<file path="config.mk">
export PLATFORM = asap7
export DESIGN_NAME = multicycle_sequencer
export DESIGN_NICKNAME = d
export VERILOG_FILES = /design/src/rtl/multicycle_sequencer.sv
export SDC_FILE = /design/constraint.sdc
export NUM_CORES = 1
export LEC_CHECK = 0
export BUFFER_PORTS_ARGS = -buffer_cell BUFx2_ASAP7_75t_R
export CORE_UTILIZATION = 45
export CORNER = WC
export CTS_CLUSTER_DIAMETER = 5
export DETAILED_ROUTE_END_ITERATION = 6
export PLACE_DENSITY = 0.68
export SLEW_MARGIN = 40
export SYNTH_ARGS = -nofsm -noshare
export SYNTH_HDL_FRONTEND = slang
export SYNTH_SLANG_ARGS = --single-unit
</file>
<file path="constraint.sdc">
# times in ps, capacitances in fF
create_clock -name Clock -period 625 [get_ports Clock]
set_clock_uncertainty 15 [all_clocks]
set_input_delay 93.75 -clock Clock [delete_from_list [all_inputs] [get_ports Clock]]
set_output_delay 93.75 -clock Clock [all_outputs]
set_load 1 [all_outputs]
</file>
<file path="src/rtl/multicycle_sequencer.sv">
// rtl/multicycle_sequencer.sv - multi-cycle processor control sequencer
// Steps each instruction through its stages and drives per-stage datapath enables.
module multicycle_sequencer #(
  parameter int COUNT_WIDTH = 16,
  parameter int MEM_TIMEOUT = 15
) (
  input  logic                   Clock,
  input  logic                   Reset,
  input  logic                   Run,
  input  logic                   Halt,
  input  logic [1:0]             InstrClass,
  input  logic                   BranchTaken,
  input  logic                   MemReady,
  output logic [2:0]             Stage,
  output logic                   IrWrite,
  output logic                   PcWrite,
  output logic                   MemRead,
  output logic                   MemWrite,
  output logic                   AluEnable,
  output logic                   RegWrite,
  output logic                   InstrDone,
  output logic [COUNT_WIDTH-1:0] InstrCount,
  output logic                   Fault
);

  typedef enum logic [2:0] {
    S_IDLE      = 3'd0,
    S_FETCH     = 3'd1,
    S_DECODE    = 3'd2,
    S_EXECUTE   = 3'd3,
    S_MEMORY    = 3'd4,
    S_WRITEBACK = 3'd5,
    S_FAULT     = 3'd7
  } state_t;

  localparam logic [1:0] C_ALU    = 2'd0;
  localparam logic [1:0] C_LOAD   = 2'd1;
  localparam logic [1:0] C_STORE  = 2'd2;
  localparam logic [1:0] C_BRANCH = 2'd3;
  localparam logic [7:0] WAIT_LIMIT = 8'(MEM_TIMEOUT - 1);

  state_t                 state_q, state_d;
  logic [1:0]             class_q, class_d;
  logic [7:0]             wait_q, wait_d;
  logic [COUNT_WIDTH-1:0] count_q, count_d;
  logic                   retire;

  always_comb begin
    state_d   = state_q;
    class_d   = class_q;
    wait_d    = '0;
    count_d   = count_q;
    retire    = 1'b0;
    IrWrite   = 1'b0;
    PcWrite   = 1'b0;
    MemRead   = 1'b0;
    MemWrite  = 1'b0;
    AluEnable = 1'b0;
    RegWrite  = 1'b0;
    InstrDone = 1'b0;

    case (state_q)
      S_IDLE: begin
        if (Run) state_d = S_FETCH;
      end
      S_FETCH: begin
        MemRead = 1'b1;
        IrWrite = MemReady;
        PcWrite = MemReady;
        if (MemReady) state_d = S_DECODE;
        else if (wait_q == WAIT_LIMIT) state_d = S_FAULT;
        else wait_d = wait_q + 8'd1;
      end
      S_DECODE: begin
        class_d = InstrClass;
        state_d = S_EXECUTE;
      end
      S_EXECUTE: begin
        AluEnable = 1'b1;
        case (class_q)
          C_ALU:           state_d = S_WRITEBACK;
          C_LOAD, C_STORE: state_d = S_MEMORY;
          default: begin
            PcWrite = BranchTaken;
            retire  = 1'b1;
          end
        endcase
      end
      S_MEMORY: begin
        MemRead  = (class_q == C_LOAD);
        MemWrite = (class_q == C_STORE);
        if (MemReady) begin
          if (class_q == C_LOAD) state_d = S_WRITEBACK;
          else retire = 1'b1;
        end else if (wait_q == WAIT_LIMIT) state_d = S_FAULT;
        else wait_d = wait_q + 8'd1;
      end
      S_WRITEBACK: begin
        RegWrite = 1'b1;
        retire   = 1'b1;
      end
      S_FAULT: state_d = S_FAULT;
      default: state_d = S_IDLE;
    endcase

    // Retirement overrides the stage's own next state; Halt picks idle vs. next fetch.
    if (retire) begin
      InstrDone = 1'b1;
      count_d   = count_q + COUNT_WIDTH'(1);
      state_d   = Halt ? S_IDLE : S_FETCH;
    end
  end

  always_ff @(posedge Clock) begin
    if (Reset) begin
      state_q <= S_IDLE;
      class_q <= '0;
      wait_q  <= '0;
      count_q <= '0;
    end else begin
      state_q <= state_d;
      class_q <= class_d;
      wait_q  <= wait_d;
      count_q <= count_d;
    end
  end

  assign Stage      = state_q;
  assign Fault      = (state_q == S_FAULT);
  assign InstrCount = count_q;

endmodule

</file>
# == Word-level counts from Yosys, hierarchy flattened ==
# Index checks and enable logic that the tools add are counted.
# totals
output_inout_bits,27
wordCells,48
input_bits,8
regBits,29
# op_classes
eq_ne,13
bitwise_logic,1
reduce_logical,7
addsub,2
muxes,21
# op_table
cell,n
one-hot mux 3 bit (7 select lines),1
two-way mux 3 bit,6
adder 16 x 1 -> 16 bit (second input constant),1
two-way mux 1 bit,10
== test 3 bit (second input constant),3
adder 8 x 1 -> 8 bit (second input constant),1
== test 8 x 4 -> 1 bit (second input constant),1
inequality test 4 bit (second input constant),2
== test 3 x 2 -> 1 bit (second input constant),2
one-hot mux 3 bit (2 select lines),1
one-hot mux 1 bit (2 select lines),2
AND reduction 4 bit,1
OR reduction 2 bit,2
OR reduction 4 bit,1
== test 3 x 1 -> 1 bit (second input constant),1
zero test 3 bit,1
inequality test 3 bit (second input constant),1
one-hot mux 1 bit (3 select lines),1
OR reduction 3 bit,1
== test 2 x 1 -> 1 bit (second input constant),1
== test 2 bit (second input constant),1
zero test 2 bit,1
inequality test 2 bit (second input constant),1
inverter 1 bit,1

# == Logic depth before layout (Yosys ltp) ==
# Gate-level depths: netlist of run 1.
# logic_depth
depth_word,6
depth_mapped,8
depth_no_buf,6

# == Worst setup path before layout of run 1 ==
# Ideal clock, no wire load.
# synth_path
kind,reg2reg
start,reg state_q[1] (netlist: Stage[1])
end,reg count_q[10] (netlist: InstrCount[10])
stages_incl_launch_ff,8
setup_ps,29.8
path_slack_ps,194.3
synth_period_minus_slack_ps,430.7
arrival_time_ps,385.8
n_path_buf,1
required_ps,580.2
cell_sequence,DFFHQNx1 -> INVx2 -> OR3x1 -> AO21x2 -> AO21x1 -> BUFx6f -> OR5x1 -> NAND2x1
# synth_between
elab_chain_cells,2
elab_cells_between_ends,4
cone_classes,3 x eq/ne; 1 x mux
# synth_rtl
element,line,rtl
from (decl),42,"state_t state_q, state_d;"
from (signal assigned),121,state_q <= state_d;
== test 3 bit / == test 3 x 2 -> 1 bit (equally long branches),62,case (state_q)
one-hot mux 1 bit (3 select lines) *,62,
to (signal assigned),124,count_q <= count_d;
to (decl),45,"logic [COUNT_WIDTH-1:0] count_q, count_d;"
# Mark *: on every way between the ends. The rest lies on a longest branch, timed or not.
# A chain may end at the register's enable or synchronous reset.

# == Final worst setup path of run 1 ==
# layout_path
start,reg state_q[0] (netlist: Stage[0])
end,out InstrDone
# layout_between
elab_chain_cells,3
elab_cells_between_ends,5
cone_classes,3 x eq/ne; 2 x mux
# layout_rtl
element,line,rtl
== test 3 bit / == test 3 x 2 -> 1 bit (equally long branches),62,
one-hot mux 1 bit (3 select lines) *,62,
two-way mux 1 bit *,107,if (retire) begin
to (decl),21,"output logic InstrDone,"
# Marked as above.

==> impl_metrics.toml, run 1 <==
[run_status]
status = "complete, no violations"

[clock_tree]
cts.repair.resized = 0
clock-root-buffer = "BUFx2"
h-tree-depth = 2
clkLatencyLatePin_ps = 73
cts_tree = "done"
post-cts-setup-buffer-count = 0
clock_path_buffers = 2
cts_inserted_buffers = 5
postCtsHoldBufs = 0
clkSinkCount = 29
path_clk_slew_ps = 42

[routing]
firstDrtPassIters = 3
vias = 1759
drtIter0Drc = 17
via_per_inst = 6.28
drt-total-wl_um = 426
postRouteAntennaNets = 0
drcViolationCount = 0
routedWlPerCell_um = 1.52

[layout]
stdcell_count = 280
antenna_cells = 0
syn2layout_area_growth_pct = 15.0
nets = 237
drive_above_1_share_pct = 36.8

[yosys]
syn_inst = 199
synthFlopType = "DFFHQNx1"
synth_largest_area_cell = "DFFHQNx1"
syn_nets = 207
synth_most_common_cell = "DFFHQNx1"
yosys-top-cells-area = "DFFHQNx1 (35%), AND3x1 (5.5%), OR3x1 (5.5%), AO21x1 (4.4%), INVx1 (4.4%)"
synthArstFlopShare_pct = 0
synth_top_area_share_pct = 35.3
seq_area_frac_synth_pct = 35.3
ys_warn_count = 1
netlist_area_um2 = 24.0
syn_avg_cell_area_um2 = 0.120
synth_cell_types = 29
synth_seq_cells = 29
synthTopCellsByCount = "DFFHQNx1 (29), INVx1 (24), AND3x1 (15), OR3x1 (15), AO21x1 (12)"

[global_routing]
grt_start_max_net_pins = 16
grt_overflow = 0
grt_usage_pct = 6.17
grt_pass1_wl_um = 697
grt_pass1_vias = 1634

[flow_run]
max_cap_violations = 0

[timing]
setup_violations = 0
setup_tns_ps = 0
grt_setup_unrepaired = "no"
period_minus_slack_ps = 584
max_freq_mhz = 1710
maxSlewHeadroom_pct = 52.1
drv_slew = 0
post-route-period-util_pct = 93.4
tightestPinTransition_ps = 153
hold_violations = 0

[floorplan]
std_cell_rows = 26
die_y_um = 9.30
pin_count = 35
fp.dieW_um = 9.30
core_um2 = 50.8
die_area_um2 = 86.4
start_util_pct = 47.2

[setup_path]
worstPathArrival_ps = 475
endpoint_kind = "primary output"
crit_path_max_fanout = 11
critical_path.top_delay_family = "flip-flops"
crit_required_ps = 516
crit_slowest_cell = "DFFHQNx1"
crit_type = "register to primary output"
startpoint_type = "register"
crit_buf_inv = 3
cp_cell_sequence = "INVx3 -> AO21x1 -> NAND2x1 -> AND2x2 -> INVx1 -> BUFx2"
cpPeakStageDelay_ps = 147

[power]
leakagePower_uw = 0.378
p_per_area_nw_per_um2 = 2840
power_uw = 78.3
peakVddDrop_mv = 0.736

[placed_design]
portBuffers = 34
hpwl_um = 322
dpl.cell_count = 274
place.gp.congestion = 0.521

[min_path]
hp-class = "input port to register"
## layout by cell type, fill, tap and decap left out, types with 6 or more instances in the layout
cell      instances
OAI21x1           7
DFFHQNx1         29
NOR2x1            8
INVx1            24
BUFx2            41
AO21x1           12
OR2x2             6
AND4x1            7
OR4x1             8
NAND2x1          11
AND3x1           15
AND2x2           11
OA211x2           8
OR3x1            15
## flip-flops by register name, summed over array words and instances, names as in the netlist
register and count:
InstrCount 16, Stage 3, class_q 2, wait_q 8
## kinds of logic (layout without fill, tap and decap cells)
group | count (synthesis) | after routing | share of synthesized area, %
and+or+nand+nor | 84 | 84 | 32.1
buffers and inverters | 40 | 69 | 10.0
AOI/OAI and AO/OA | 39 | 39 | 17.8
xor gates and xnor gates | 7 | 7 | 4.69
DFF | 29 | 29 | 35.3
## routing by layer
layer | wire length, µm | GRT usage [%] | part of all wire (%) | vias to the layer above
M6 | 0 | 0 | 0 | 0
M7 | 0 | 0 | 0 | -
M4 | 28 | 2.11 | 6.6 | 34
M2 | 175 | 13.4 | 41 | 912
M1 | - | - | - | 732
M3 | 201 | 12.1 | 47 | 81
M5 | 20 | 2.55 | 4.7 | 0
## per-stage QoR
stage	instance area [µm²]	worst slack (ps)	utilization [%]	hold WS (ps)
6_report	27.6	41.1	54.2	30.0
3_5_place_dp	27.0	133	53.1	77.8
5_1_grt	27.6	21.1	54.2	29.6
4_1_cts	27.6	41.2	54.2	29.3
2_1_floorplan	24.0	194	-	71.6
3_3_place_gp	27.0	140	53.1	77.1
## power by group
group	total, µW	internal [µW]	switching, µW
Combinational	7.93	3.92	3.72
Clock	25.2	11.6	13.6
Sequential	45.1	43.7	1.31
## worst paths after layout
path	endpoint	from	slack (ps)	cells after the start
min reg2reg	InstrCount[14]	InstrCount[14]	76	1
max	InstrDone	Stage[0]	41	6
min	InstrCount[14]	Reset	30	2
max reg2reg	InstrCount[10]	Stage[1]	133	6
## area by class of cell
cell class,instances,area (µm²)
tap,52,1.52
fill,286,23.2
inverter,27,1.30
clock buffer,6,0.569
multi-input combinational,130,13.1
sequential,29,8.46
timing repair buffer,36,2.62
Note: power is estimated with default switching activity, not from simulation.
==> run 2, diff against run 1 <==
--- a/config.mk
+++ b/config.mk
@@ -8,9 +8,10 @@
 export BUFFER_PORTS_ARGS = -buffer_cell BUFx2_ASAP7_75t_R
 export CORE_UTILIZATION = 45
 export CORNER = WC
-export CTS_CLUSTER_DIAMETER = 5
+export CTS_CLUSTER_DIAMETER = 50
 export DETAILED_ROUTE_END_ITERATION = 6
 export PLACE_DENSITY = 0.68
+export RECOVER_POWER = 50
 export SLEW_MARGIN = 40
 export SYNTH_ARGS = -nofsm -noshare
 export SYNTH_HDL_FRONTEND = slang
==> run 2 against run 1 <==
  * Sequential cell count stayed put
  * Non-clock buffer count stayed put
  * Final area hardly changed
  * Wire length stayed put
  * Clock-buffer cell count stayed put
  * Via count stayed put
  * Clock power hardly changed
==> impl_metrics.toml, run 2 (synthesized netlist as in run 1, its figures left out) <==
[setup_path]
startpoint_type = "register"
crit_required_ps = 516
cp_cell_sequence = "INVx1 -> OR3x1 -> AO21x2 -> AND2x2 -> INVx1 -> BUFx2"
crit_type = "register to primary output"
r2r_cells = 6
crit_path_max_fanout = 10
rrSetupSlack_ps = 114
rr_startpoint = "Stage[1]"
endpoint_kind = "primary output"
worstPathArrival_ps = 482
path_common_cell = "INVx1"
crit_buf_inv = 3
crit_slowest_cell = "DFFHQNx1"
reg2reg_to = "InstrCount[10]"
critical_path.top_delay_family = "flip-flops"
cpPeakStageDelay_ps = 128

[clock_tree]
clock_path_buffers = 2
clock-root-buffer = "BUFx2"
postCtsHoldBufs = 0
path_clk_slew_ps = 40
cts.repair.resized = 0
clkLatencyLatePin_ps = 73
clkSinkCount = 29
post-cts-setup-buffer-count = 0
cts_tree = "done"
h-tree-depth = 2
cts_inserted_buffers = 5

[floorplan]
start_util_pct = 47.2
core_um2 = 50.8
pin_count = 35
std_cell_rows = 26
fp.dieW_um = 9.30
die_y_um = 9.30
die_area_um2 = 86.4

[power]
p_per_area_nw_per_um2 = 2840
leakagePower_uw = 0.377
peakVddDrop_mv = 0.735

[timing]
tightestPinTransition_ps = 153
period_minus_slack_ps = 591
grt_setup_unrepaired = "no"
layout_setup_ws_ps = 34.3
setup_violations = 0
whs_ps = 30.0
drv_slew = 0
post-route-period-util_pct = 94.5
maxSlewHeadroom_pct = 52.1
max_freq_mhz = 1690
setup_tns_ps = 0
hold_violations = 0

[layout]
largest_reg_flops = 16
layout_commonest_cell = "BUFx2"
stdcell_count = 280
final_cell_mix = "BUFx2 (41), DFFHQNx1 (29), INVx1 (25)"
antenna_cells = 0
drive_above_1_share_pct = 36.4
nets = 237
syn2layout_area_growth_pct = 15.0

[run_status]
status = "complete, no violations"

[routing]
vias = 1759
drcViolationCount = 0
routedWlPerCell_um = 1.52
wl_m4_um = 28
wl_m3_um = 201
postRouteAntennaNets = 0
drtIter0Drc = 17
wl_m2_um = 175
via_per_inst = 6.28
drt-total-wl_um = 426
firstDrtPassIters = 3

[global_routing]
grt_pass1_vias = 1634
grt_start_max_net_pins = 16
grt_usage_pct = 6.17
grt_pass1_wl_um = 697
grt_overflow = 0

[min_path]
whs_endpoint = "InstrCount[14]"
hp-start = "Reset"
hp-class = "input port to register"
min_path_cells = 2

[flow_run]
max_cap_violations = 0

[placed_design]
portBuffers = 34
dpl.cell_count = 274
place.gp.congestion = 0.521
hpwl_um = 322
place_worst_setup_slack_ps = 133
[run 2: cell types whose count changed in the layout (fill, tap and decap cells not counted)]
cell   change
INVx1      +1
INVx2      -1
[run 2: layout make-up]
cell class	count	area, µm²
sequential	29	8.46
clock buffer	6	0.569
tap	52	1.52
fill	287	23.3
inverter	27	1.28
multi-input combinational	130	13.1
timing repair buffer	36	2.62
[run 2: per-stage QoR]
step                      area, µm²  power [µW]  util [%]
final                          27.5        78.3      54.2
after global routing           27.5        80.7      54.2
after CTS                      27.6        78.8      54.2
after detailed placement       27.0        54.8      53.1
after global placement         27.0        54.9      53.1
after floorplan                24.0        53.0         -
[run 2: layer usage]
| layer | vias to the layer above | share of wire (%) | global-route usage (%) |
|---|---|---|---|
| M1 | 732 | - | - |
| M2 | 912 | 41 | 13.4 |
| M3 | 81 | 47 | 12.1 |
| M4 | 34 | 6.6 | 2.11 |
| M5 | 0 | 4.7 | 2.55 |
| M6 | 0 | 0 | 0 |
| M7 | - | 0 | 0 |
[run 2: worst max path at each step]
stage | start | depth (start not counted) | to
2_1_floorplan | Stage[1] | 7 | InstrCount[10]
3_3_place_gp | Stage[0] | 6 | InstrDone
3_5_place_dp | Stage[0] | 6 | InstrDone
4_1_cts | Stage[0] | 6 | InstrDone
5_1_grt | Stage[1] | 6 | InstrDone
6_report | Stage[1] | 6 | InstrDone
[run 2: power by group]
group / total, µW / switching [µW] / internal (µW)
logic: 7.92 / 3.72 / 3.91
clock network: 25.2 / 13.6 / 11.6
registers: 45.1 / 1.30 / 43.7
total: 78.3 / 18.6 / 59.3
==> run 3, diff against run 2 <==
--- a/config.mk
+++ b/config.mk
@@ -10,7 +10,7 @@
 export CORNER = WC
 export CTS_CLUSTER_DIAMETER = 50
 export DETAILED_ROUTE_END_ITERATION = 6
-export PLACE_DENSITY = 0.68
+export PLACE_DENSITY = 0.71
 export RECOVER_POWER = 50
 export SLEW_MARGIN = 40
 export SYNTH_ARGS = -nofsm -noshare
==> run 3 against run 2 <==
  * Clock-buffer cell count up 2
  * Fmax increased by 1.5%
  * Sequential share of layout area fell by 0.16 points
  * Non-clock buffer count is 1 lower
  * Total power increased by 7.5%
  * Register-to-register slack improved by 18 ps
  * Combinational power increased by 1%
  * Final area increased by 0.53%
  * Wire length grew 0.47%
  * Hold slack worse by 0.68 ps
  * Largest cell class unchanged
  * Largest power group unchanged
  * Highest routed layer unchanged
==> impl_metrics.toml, run 3 (synthesized netlist as in run 1, its figures left out) <==
[run_status]
status = "complete, no violations"

[routing]
vias = 1780
firstDrtPassIters = 2
routedWlPerCell_um = 1.52
via_per_inst = 6.33
postRouteAntennaNets = 0
drcViolationCount = 0
drt-total-wl_um = 428
drtIter0Drc = 23

[clock_tree]
cts.repair.resized = 0
clock_path_buffers = 2
clock-root-buffer = "BUFx2"
clkLatencyLatePin_ps = 74
post-cts-setup-buffer-count = 0
cts_tree = "done"
path_clk_slew_ps = 47
postCtsHoldBufs = 0
clkSinkCount = 29
cts_inserted_buffers = 5
h-tree-depth = 2

[setup_path]
reg2reg_to = "InstrCount[10]"
rrSetupSlack_ps = 132
endpoint_kind = "primary output"
startpoint_type = "register"
crit_required_ps = 516
cpPeakStageDelay_ps = 145
critical_path.top_delay_family = "flip-flops"
crit_path_max_fanout = 11
cp_cell_sequence = "INVx3 -> AO21x1 -> NAND2x1 -> AND2x2 -> INVx1 -> BUFx2"
crit_start = "Stage[0]"
crit_buf_inv = 3
worstPathArrival_ps = 473
crit_type = "register to primary output"
r2r_cells = 6
rr_startpoint = "Stage[2]"
crit_slowest_cell = "DFFHQNx1"

[placed_design]
place.gp.congestion = 0.517
dpl.cell_count = 273
hpwl_um = 320
portBuffers = 34

[floorplan]
std_cell_rows = 26
pin_count = 35
start_util_pct = 47.2
die_area_um2 = 86.4
fp.dieW_um = 9.30
core_um2 = 50.8
die_y_um = 9.30

[timing]
whs_ps = 29.3
grt_setup_unrepaired = "no"
tightestPinTransition_ps = 153
setup_tns_ps = 0
hold_violations = 0
drv_slew = 0
post-route-period-util_pct = 93.1
setup_violations = 0
maxSlewHeadroom_pct = 52.2
max_freq_mhz = 1720
period_minus_slack_ps = 582

[layout]
nets = 236
largest_reg_flops = 16
fin_util_pct = 54.5
antenna_cells = 0
syn2layout_area_growth_pct = 15.6
stdcell_count = 281
layout_commonest_cell = "BUFx2"
final_cell_mix = "BUFx2 (40), DFFHQNx1 (29), INVx1 (25)"
drive_above_1_share_pct = 36.2
nFillCells = 283

[global_routing]
grt_pass1_wl_um = 710
grt_pass1_vias = 1620
grt_overflow = 0
grt_usage_pct = 6.31
grt_start_max_net_pins = 17

[power]
peakVddDrop_mv = 0.734
leakagePower_uw = 0.380
p_per_area_nw_per_um2 = 3040

[min_path]
hp-start = "Reset"
hp-class = "input port to register"
min_path_cells = 2
whs_endpoint = "InstrCount[14]"

[flow_run]
max_cap_violations = 0
## run 3: power breakdown
group	internal (µW)	switching, µW	total [µW]
combinational	3.84	3.86	8.00
sequential	43.7	1.09	44.9
clock	16.1	15.2	31.3
total	63.6	20.1	84.2
## run 3: per-layer routing
layer / vias up / GRT usage (%) / wire [µm]
M4: 25 / 2.77 / 39
M3: 85 / 11.1 / 189
M6: 0 / 0 / 0
M2: 938 / 14.6 / 182
M5: 0 / 2.50 / 16
M7: - / 0 / 0
M1: 732 / - / -
## run 3: how the worst max path moves through the flow
stage	cells past startpoint	end	slack [ps]
6_report	6	InstrDone	43
4_1_cts	6	InstrDone	45
3_3_place_gp	6	InstrDone	142
5_1_grt	6	InstrDone	21
3_5_place_dp	6	InstrDone	137
2_1_floorplan	7	InstrCount[10]	194
## run 3: cell type report
| type | count | area, µm² | share of cell area (%) |
|---|---|---|---|
| timing repair buffer | 35 | 2.55 | 9.22 |
| inverter | 27 | 1.28 | 4.63 |
| sequential | 29 | 8.46 | 30.5 |
| clock buffer | 8 | 0.802 | 2.90 |
| tap | 52 | 1.52 | 5.48 |
| multi-input combinational | 130 | 13.1 | 47.2 |
## run 3: per-stage QoR
stage          worst slack [ps]  power [µW]  instance area (µm²)
4_1_cts                    45.4        84.4                 27.7
5_1_grt                    21.2        86.0                 27.7
3_5_place_dp                137        54.7                 26.9
6_report                   42.8        84.2                 27.7
2_1_floorplan               194        53.0                 24.0
3_3_place_gp                142        54.8                 26.9
